## config.mk

```make
export PLATFORM = ihp-sg13g2
export DESIGN_NAME = trig_id_tx_flat
export DESIGN_NICKNAME = d
export VERILOG_FILES = /design/src/rtl/trig_id_tx_pkg.sv /design/src/rtl/trig_id_tx_if.sv /design/src/rtl/trig_id_shreg.sv /design/src/rtl/trig_id_tx.sv /design/src/flat_wrapper.sv
export SDC_FILE = /design/constraint.sdc
export NUM_CORES = 1
export LEC_CHECK = 0
export ABC_AREA = 1
export BUFFER_PORTS_ARGS = -buffer_cell sg13g2_buf_4
export CAP_MARGIN = 5
export CORE_MARGIN = 22
export CORE_UTILIZATION = 30
export DETAILED_ROUTE_END_ITERATION = 10
export GPL_ROUTABILITY_DRIVEN = 1
export PLACE_DENSITY = 0.43
export REMOVE_ABC_BUFFERS = 1
export SYNTH_ARGS = -nofsm -noshare
export SYNTH_HDL_FRONTEND = slang
export SYNTH_HIERARCHICAL = 1
export SYNTH_SLANG_ARGS = --single-unit
```

## constraint.sdc

```tcl
create_clock -name clk -period 1.9 [get_ports clk]
set_input_delay 0.38 -clock clk [delete_from_list [all_inputs] [get_ports clk]]
set_output_delay 0.38 -clock clk [all_outputs]
set_load 0.01 [all_outputs]
```

## src/rtl/trig_id_tx_pkg.sv

```systemverilog
// Shared trigger-link definitions: FSM state encodings and parameter defaults
// common to the transmit and receive ends of the trigger link.
package trig_id_tx_pkg;

  typedef enum logic [2:0] {
    ST_IDLE   = 3'd0,
    ST_ARM    = 3'd1,
    ST_TRIG   = 3'd2,
    ST_SHIFT  = 3'd3,
    ST_PARITY = 3'd4,
    ST_GAP    = 3'd5
  } tx_state_t;

  localparam int ID_WIDTH_DEF  = 16;
  localparam int TRIG_BITS_DEF = 1;
  localparam int GAP_BITS_DEF  = 2;

  function automatic int max_int(input int a, input int b);
    return (a > b) ? a : b;
  endfunction

endpackage

```

## src/rtl/trig_id_tx_if.sv

```systemverilog
// Trigger-ID request handshake: the requester drives id_valid/id_data,
// the transmitter answers with id_ready.
interface trig_id_tx_if
  import trig_id_tx_pkg::*;
#(
  parameter int ID_WIDTH = ID_WIDTH_DEF
) ();

  logic                id_valid;
  logic [ID_WIDTH-1:0] id_data;
  logic                id_ready;

  modport master (output id_valid, output id_data, input id_ready);
  modport slave  (input id_valid, input id_data, output id_ready);

endinterface

```

## src/rtl/trig_id_shreg.sv

```systemverilog
// Parallel-load, MSB-out shift register with saturating bit counter and a
// running parity of the bits already shifted out.
module trig_id_shreg
  import trig_id_tx_pkg::*;
#(
  parameter int ID_WIDTH = ID_WIDTH_DEF
) (
  input  logic                clk,
  input  logic                reset,
  input  logic                load,
  input  logic [ID_WIDTH-1:0] load_data,
  input  logic                shift,
  output logic                bit_out,
  output logic                last
);

  localparam int               CNT_W   = $clog2(ID_WIDTH + 1);
  localparam logic [CNT_W-1:0] CNT_MAX = CNT_W'(ID_WIDTH);

  logic [ID_WIDTH-1:0] sr;
  logic                par;
  logic [CNT_W-1:0]    cnt;

  function automatic logic [CNT_W-1:0] sat_inc(input logic [CNT_W-1:0] v);
    return (v == CNT_MAX) ? v : v + 1'b1;
  endfunction

  always_ff @(posedge clk) begin
    if (load) begin
      sr  <= load_data;
      par <= 1'b0;
    end else if (shift) begin
      sr  <= {sr[ID_WIDTH-2:0], 1'b0};
      par <= par ^ sr[ID_WIDTH-1];
    end
  end

  always_ff @(posedge clk) begin
    if (reset)      cnt <= '0;
    else if (load)  cnt <= '0;
    else if (shift) cnt <= sat_inc(cnt);
  end

  // Once every ID bit has been launched the next bit on the line is the parity.
  assign last    = (cnt == CNT_MAX);
  assign bit_out = last ? par : sr[ID_WIDTH-1];

endmodule

```

## src/rtl/trig_id_tx.sv

```systemverilog
// Trigger-link transmitter: trigger pulse followed by a serial ID, MSB first,
// paced by bit-clock rising-edge strobes. Define TRIG_ID_TX_PARITY_EN to append an even-parity bit.
module trig_id_tx
  import trig_id_tx_pkg::*;
#(
  parameter int ID_WIDTH  = ID_WIDTH_DEF,
  parameter int TRIG_BITS = TRIG_BITS_DEF,
  parameter int GAP_BITS  = GAP_BITS_DEF
) (
  input  logic         clk,
  input  logic         reset,
  input  logic         bit_rise,
  input  logic         veto,
  trig_id_tx_if.slave  id_if,
  output logic         trig_out,
  output logic         trig_id_out,
  output logic         busy,
  output logic         frame_done,
  output logic         frame_vetoed
);

  localparam int               PER_MAX   = max_int(max_int(TRIG_BITS, GAP_BITS), 1);
  localparam int               PER_W     = $clog2(PER_MAX + 1);
  localparam logic [PER_W-1:0] TRIG_LAST = PER_W'(TRIG_BITS - 1);
  localparam logic [PER_W-1:0] GAP_LAST  = PER_W'(max_int(GAP_BITS, 1) - 1);

  tx_state_t        state;
  logic [PER_W-1:0] per_cnt;
  logic             load;
  logic             shift;
  logic             bit_out;
  logic             last;

  assign load  = (state == ST_IDLE) && id_if.id_valid && id_if.id_ready;
  assign shift = bit_rise && (((state == ST_TRIG) && (per_cnt == TRIG_LAST)) ||
                              ((state == ST_SHIFT) && !last));

  trig_id_shreg #(.ID_WIDTH(ID_WIDTH)) u_shreg (
    .clk       (clk),
    .reset     (reset),
    .load      (load),
    .load_data (id_if.id_data),
    .shift     (shift),
    .bit_out   (bit_out),
    .last      (last)
  );

  always_ff @(posedge clk) begin
    if (reset) begin
      state          <= ST_IDLE;
      per_cnt        <= '0;
      trig_out       <= 1'b0;
      trig_id_out    <= 1'b0;
      busy           <= 1'b0;
      frame_done     <= 1'b0;
      frame_vetoed   <= 1'b0;
      id_if.id_ready <= 1'b1;
    end else begin
      frame_done   <= 1'b0;
      frame_vetoed <= 1'b0;
      case (state)
        // A strobe coinciding with the accept is deliberately not consumed here.
        ST_IDLE: if (load) begin
          state          <= ST_ARM;
          busy           <= 1'b1;
          id_if.id_ready <= 1'b0;
        end
        ST_ARM: if (bit_rise) begin
          per_cnt <= '0;
          if (veto) begin
            frame_vetoed <= 1'b1;
            if (GAP_BITS == 0) begin
              state <= ST_IDLE; busy <= 1'b0; id_if.id_ready <= 1'b1;
            end else state <= ST_GAP;
          end else begin
            trig_out <= 1'b1;
            state    <= ST_TRIG;
          end
        end
        ST_TRIG: if (bit_rise) begin
          if (per_cnt == TRIG_LAST) begin
            trig_out    <= 1'b0;
            trig_id_out <= bit_out;
            per_cnt     <= '0;
            state       <= ST_SHIFT;
          end else per_cnt <= per_cnt + 1'b1;
        end
        ST_SHIFT: if (bit_rise) begin
          if (!last) trig_id_out <= bit_out;
          else begin
`ifdef TRIG_ID_TX_PARITY_EN
            trig_id_out <= bit_out;
            state       <= ST_PARITY;
`else
            trig_id_out <= 1'b0;
            frame_done  <= 1'b1;
            if (GAP_BITS == 0) begin
              state <= ST_IDLE; busy <= 1'b0; id_if.id_ready <= 1'b1;
            end else state <= ST_GAP;
`endif
          end
        end
        ST_PARITY: if (bit_rise) begin
          trig_id_out <= 1'b0;
          frame_done  <= 1'b1;
          if (GAP_BITS == 0) begin
            state <= ST_IDLE; busy <= 1'b0; id_if.id_ready <= 1'b1;
          end else state <= ST_GAP;
        end
        ST_GAP: if (bit_rise) begin
          if (per_cnt == GAP_LAST) begin
            state          <= ST_IDLE;
            busy           <= 1'b0;
            id_if.id_ready <= 1'b1;
          end else per_cnt <= per_cnt + 1'b1;
        end
        default: state <= ST_IDLE;
      endcase
    end
  end

endmodule

```

## src/flat_wrapper.sv

```systemverilog
// flat-port wrapper written by rule: the top's interface ports become plain ports
module trig_id_tx_flat import trig_id_tx_pkg::*;
#(
  parameter int ID_WIDTH  = ID_WIDTH_DEF,
  parameter int TRIG_BITS = TRIG_BITS_DEF,
  parameter int GAP_BITS  = GAP_BITS_DEF
)
  (clk, reset, bit_rise, veto, trig_out, trig_id_out, busy, frame_done, frame_vetoed, id_if_id_valid, id_if_id_data, id_if_id_ready);
  trig_id_tx_if #(.ID_WIDTH(ID_WIDTH)) id_if_i ();
  input  logic clk;
  input  logic reset;
  input  logic bit_rise;
  input  logic veto;
  output logic trig_out;
  output logic trig_id_out;
  output logic busy;
  output logic frame_done;
  output logic frame_vetoed;
  input wire logic [$bits(id_if_i.id_valid)-1:0] id_if_id_valid;
  input wire logic [$bits(id_if_i.id_data)-1:0] id_if_id_data;
  output wire logic [$bits(id_if_i.id_ready)-1:0] id_if_id_ready;
  assign id_if_i.id_valid = id_if_id_valid;
  assign id_if_i.id_data = id_if_id_data;
  assign id_if_id_ready = id_if_i.id_ready;
  trig_id_tx #(.ID_WIDTH(ID_WIDTH), .TRIG_BITS(TRIG_BITS), .GAP_BITS(GAP_BITS)) u_core (.clk(clk), .reset(reset), .bit_rise(bit_rise), .veto(veto), .id_if(id_if_i), .trig_out(trig_out), .trig_id_out(trig_id_out), .busy(busy), .frame_done(frame_done), .frame_vetoed(frame_vetoed));
endmodule
```

==> impl_metrics.tcl, run 1 <==
set metrics [dict create \
    crit_family "simple AND/OR/NAND/NOR gates" \
    final_area_um2 3940 \
    cp_max_fo 8 \
    postLayoutSetupSlackWorst_ps 367 \
    final_util_pct 37.6 \
    place_ws_ps 334 \
    grt_max_degree 9 \
    hold_class "reg -> reg" \
    status "complete, no violations" \
    yosysSeqAreaShare_pct 50.5 \
    skew_ps 4.83 \
    path_buf_inv 4 \
    vias 1445 \
    ant_nets 0 \
    drc 0 \
    cts_resized 0 \
    antenna_found_initial 0 \
    die_w_um 147 \
    ir_drop_v 0.00949 \
    worstMarginPinSlew_ps 218 \
    drt_iter0_drc 40 \
    postCtsHoldBufs 0 \
    slowest_delay_ps 240 \
    nets 313 \
    setup_tns_ps 0 \
    cts_buffers 9 \
    cts_tree "built" \
    synth_top_flop_cell "dfrbpq_1" \
    clock.fmax_mhz 652 \
    period_share_pct 80.7 \
    drv_fanout 0 \
    rsz0062_at_grt "false" \
    yosys_warnings 5 \
    path_cells "nor2_1 -> nand3_1 -> inv_1 -> inv_1 -> nand3_1 -> a21oi_1 -> inv_1 -> nor2_2 -> buf_1 -> nand2_1 -> nand3_1" \
    synth_seq_cells 33 \
    cap_violations 0 \
    relSlewSlack_pct 91.3 \
    worstPathRequired_ps 2000 \
    drive_above_1_share_pct 16.2 \
    die_h_um 147 \
    ys_types 29 \
    tap_cells 0 \
    setup_viol 0 \
    start_util_pct 30.5 \
    netlist_area_um2 3200 \
    rows 27 \
    grt_util_all_layers_pct 3.79 \
    cp-start-kind "flip-flop" \
    grt_pass1_wl_um 9040 \
    netlist_instances 222 \
    syn_area_per_cell_um2 14.4 \
    final_hold_viol_count 0 \
    power_density_nw_per_um2 592 \
    drv_slew 0 \
    cp_slowest_cell "dfrbpq_1" \
    ios 27 \
    overflow 0 \
    crit_type "reg -> reg" \
    antennaDiodeCount 0 \
    p_leak_nw 419 \
    die_area_um2 21700 \
    place_congestion 0.494 \
    dp_hpwl_um 4290 \
    root_buffer "buf_4" \
    period_needed_ps 1530 \
    grt_pass1_vias 1572 \
    first_pass_iters 4 \
    port-buffer-count 26 \
    postCtsSetupRepairBufs 0 \
    synthToLayoutAreaGrowth_pct 23.3 \
    viasPerCell 4.87 \
    routed_wirelength_um 5410 \
    cts.sinks 33 \
    h-tree-depth 3 \
    arrival_ps 1630 \
    place_area_um2 3780 \
    cp-end-kind "flip-flop" \
    clkTransAtPathRegs_ps 40 \
    core_um2 10500 \
    wire_per_inst_um 18.2 \
    clockBufferDepth 2 \
    clk-insertion-delay-late_ps 220 \
]
## logic make-up (layout without fill, tap and decap cells)
kind of cell,Yosys count,count (layout),synth area share (%)
AOI/OAI and AO/OA,25,25,7.49
xor gates and xnor gates,1,1,0.454
buffers and inverters,25,69,6.24
DFF,33,33,50.5
muxes,1,1,0.567
other,2,33,0.454
and+or+nand+nor,135,135,34.3
## path summary, 6_finish.rpt
kind / slack, ps / cells past startpoint / to / start
min: 290 / 2 / u_core/trig_id_out / u_core/trig_id_out
max reg2reg: 370 / 11 / u_core/u_shreg/sr[6] / u_core/u_shreg/cnt[0]
min reg2reg: 290 / 2 / u_core/trig_id_out / u_core/trig_id_out
max: 370 / 11 / u_core/u_shreg/sr[6] / u_core/u_shreg/cnt[0]
## area by class of cell
type	count	area, µm²
inverter	20	122
clock buffer	9	131
clock inverter	7	38.1
timing repair buffer	33	430
sequential	33	1620
multi-input combinational	162	1370
fill	706	6540
tie	33	240
## state kept, by name (all words and copies together), names as in the netlist
| signal | flops |
|---|---|
| u_core/state | 3 |
| u_core/u_shreg/par | 1 |
| u_core/u_shreg/sr | 16 |
| u_core/id_if.id_ready | 1 |
| u_core/per_cnt | 2 |
| u_core/frame_done | 1 |
| u_core/trig_id_out | 1 |
| u_core/trig_out | 1 |
| u_core/busy | 1 |
| u_core/frame_vetoed | 1 |
| u_core/u_shreg/cnt | 5 |
## tightest hold or removal path, stage by stage, from the launching register on
cell,delay [ps]
dfrbpq_1,180
inv_1,30
a21oi_1,50
## synthesized netlist by cell type, types with 2 or more instances
cell type | n | area [µm²]
a21oi_1 | 13 | 118
a22oi_1 | 2 | 21.7
and3_1 | 3 | 38.1
buf_8 | 2 | 47.2
dfrbpq_1 | 33 | 1620
inv_1 | 17 | 92.5
inv_4 | 2 | 21.8
nand2_1 | 72 | 523
nand2_2 | 3 | 32.7
nand2b_1 | 3 | 27.2
nand3_1 | 23 | 209
nor2_1 | 17 | 123
nor2_2 | 4 | 43.5
nor2b_1 | 2 | 18.1
nor3_1 | 4 | 36.3
o21ai_1 | 8 | 72.6
tiehi | 2 | 14.5
## cell usage in the layout, fill, tap and decap left out, types with 4 or more instances in the layout
cell type / synthesis / layout
nand2_1: 72 / 72
buf_4: 1 / 35
dfrbpq_1: 33 / 33
tiehi: 2 / 33
inv_1: 17 / 24
nand3_1: 23 / 23
nor2_1: 17 / 17
a21oi_1: 13 / 13
o21ai_1: 8 / 8
buf_1: 1 / 6
nor3_1: 4 / 4
nor2_2: 4 / 4
## metal layers
| layer | wire [µm] | track usage (%) |
|---|---|---|
| Metal2 | 2830 | 8.96 |
| Metal3 | 2560 | 6.45 |
| Metal4 | 21 | 0 |
| Metal5 | 0 | 0 |
## where the power goes
part,internal (W),total (W),switching [W]
registers,0.00127,0.00136,0.0000962
logic,0.000262,0.000608,0.000346
clock network,0.000184,0.000363,0.000178
total,0.00171,0.00233,0.000620
## stage by stage
step / power, W / cells / hold WS, ps
finish: 0.00233 / 297 / 293
global route: 0.00249 / 297 / 287
CTS: 0.00237 / 297 / 299
detailed placement: 0.00199 / 281 / 289
global placement: 0.00200 / 281 / 291
floorplan: 0.00179 / 248 / 272
Power figures use the tool's default switching activity.
==> inputs of run 2 (changes only) <==
Settings changed: PLACE_DENSITY 0.43 to 0.45.
Clock period 1.9 ns to 1.4 ns, I/O delays scaled along.
==> run 2 against run 1 <==
Maximum frequency up 25%. Clock power is 35% higher. Via count is 4.4% higher. Sequential share of layout area fell by 0.92 points. Worst hold slack got worse by 80 ps. Sequential cell count unchanged. Setup slack worse by 190 ps. Core utilization increased by 0.87 points. Sequential power grew 35%. Global-route usage increased by 0.14 points. Critical path depth unchanged. Power increased by 37%. Largest power group unchanged.
==> impl_metrics.tcl, run 2 (same netlist as run 1, synthesis figures left out) <==
set metrics [dict create \
    antennaDiodeCount 0 \
    period_needed_ps 1220 \
    viasPerCell 4.91 \
    place_ws_ps 72.3 \
    routed_wirelength_um 5570 \
    setup_tns_ps 0 \
    crit_type "reg -> reg" \
    grt_pass1_wl_um 9410 \
    h-tree-depth 3 \
    fillers 715 \
    postLayoutSetupSlackWorst_ps 177 \
    root_buffer "buf_4" \
    skew_ps 4.79 \
    drt_iter0_drc 69 \
    largest_reg_flops 16 \
    cp_slowest_cell "dfrbpq_1" \
    cts_buffers 9 \
    wire_per_inst_um 18.1 \
    die_w_um 147 \
    worstPathRequired_ps 1510 \
    crit_family "simple AND/OR/NAND/NOR gates" \
    relSlewSlack_pct 92.3 \
    hold_class "in -> reg" \
    drive_above_1_share_pct 16.9 \
    ant_nets 0 \
    fin_cells 307 \
    clockBufferDepth 2 \
    clkTransAtPathRegs_ps 40 \
    port-buffer-count 26 \
    path_cells "nor2_1 -> nand3_1 -> inv_1 -> inv_1 -> nand3_1 -> a21oi_2 -> nand4_1 -> nor2b_2 -> nand2_1 -> nand2_1 -> nor2_1" \
    ir_drop_v 0.00374 \
    start_util_pct 30.5 \
    drc 0 \
    path_buf_inv 2 \
    final_hold_viol_count 0 \
    drv_fanout 0 \
    tap_cells 0 \
    status "complete, no violations" \
    p_leak_nw 413 \
    overflow 0 \
    nets 323 \
    period_share_pct 87.4 \
    rsz0062_at_grt "false" \
    holdWs_ps 213 \
    final_cell_mix "72 x nand2_1, 36 x buf_4, 33 x dfrbpq_1, 33 x tiehi, 24 x inv_1" \
    antenna_found_initial 0 \
    cts.sinks 33 \
    worstMarginPinSlew_ps 192 \
    power_w 0.00321 \
    ios 27 \
    reg_top3 "u_core/u_shreg/sr x16, u_core/u_shreg/cnt x5, u_core/state x3" \
    cp-start-kind "flip-flop" \
    grt_pass1_vias 1652 \
    place_inst 291 \
    die_h_um 147 \
    power_density_nw_per_um2 795 \
    cp-end-kind "flip-flop" \
    cap_violations 0 \
    setup_viol 0 \
    vias 1508 \
    clock.fmax_mhz 818 \
    dp_hpwl_um 4380 \
    grt_util_all_layers_pct 3.93 \
    final_common_cell "nand2_1" \
    drv_slew 0 \
    clk-insertion-delay-late_ps 230 \
    cp_max_fo 5 \
    place_congestion 0.507 \
    core_um2 10500 \
    arrival_ps 1340 \
    largest-register "u_core/u_shreg/sr" \
    grt_max_degree 9 \
    synthToLayoutAreaGrowth_pct 26.1 \
    die_area_um2 21700 \
    first_pass_iters 4 \
    slowest_delay_ps 230 \
    rows 27 \
    cts_tree "built" \
]
==> run 2: metrics by stage <==
| step | util (%) | instance area [µm²] |
|---|---|---|
| after detailed placement | 36.8 | 3860 |
| after floorplan | - | 3350 |
| after CTS | 38.4 | 4030 |
| after global placement | 36.8 | 3860 |
| after global routing | 38.5 | 4040 |
| final | 38.5 | 4040 |
==> run 2: what timing repair did <==
action | 4_1_cts | 5_1_grt
hold buffers | 0 | 0
setup buffers | 0 | 0
endpoints found under the setup margin | 0 | 18
gates resized for setup | 0 | 2
==> run 2: final cells by class <==
class | instances | area (µm²) | area share (%)
Clock buffer | 9 | 131 | 3.24
Sequential cell | 33 | 1620 | 40.1
Tie cell | 33 | 240 | 5.94
Clock inverter | 7 | 38.1 | 0.944
Timing Repair Buffer | 43 | 512 | 12.7
Multi-Input combinational cell | 162 | 1380 | 34.1
Inverter | 20 | 122 | 3.01
==> run 2: routing by layer <==
| layer | share of wire (%) | routed length (µm) | global-route usage, % | up-vias |
|---|---|---|---|---|
| Metal5 | 0 | 0 | 0 | - |
| Metal1 | - | - | - | 869 |
| Metal3 | 48 | 2680 | 6.68 | 0 |
| Metal4 | 0 | 0 | 0 | 0 |
| Metal2 | 52 | 2890 | 9.33 | 639 |
==> run 2: power by group <==
group	internal, W	switching (W)
clock network	0.000250	0.000240
registers	0.00172	0.000123
logic	0.000384	0.000490
==> run 2: worst paths after layout <==
| path | to | startpoint | depth (start not counted) | slack, ps |
|---|---|---|---|---|
| worst max register to register | u_core/u_shreg/cnt[4] | u_core/u_shreg/cnt[1] | 11 | 180 |
| worst min register to register | u_core/trig_id_out | u_core/trig_id_out | 2 | 300 |
| worst min-delay path | u_core/frame_done | bit_rise | 2 | 210 |
| worst max-delay path | u_core/u_shreg/cnt[4] | u_core/u_shreg/cnt[1] | 11 | 180 |
==> run 2: worst register-to-register path, stage by stage, from the launching register on <==
cell and delay [ps]:
dfrbpq_1 230, nor2_1 50, nand3_1 50, inv_1 30, inv_1 40, nand3_1 120, a21oi_2 150, nand4_1 200
nor2b_2 110, nand2_1 60, nand2_1 40, nor2_1 30
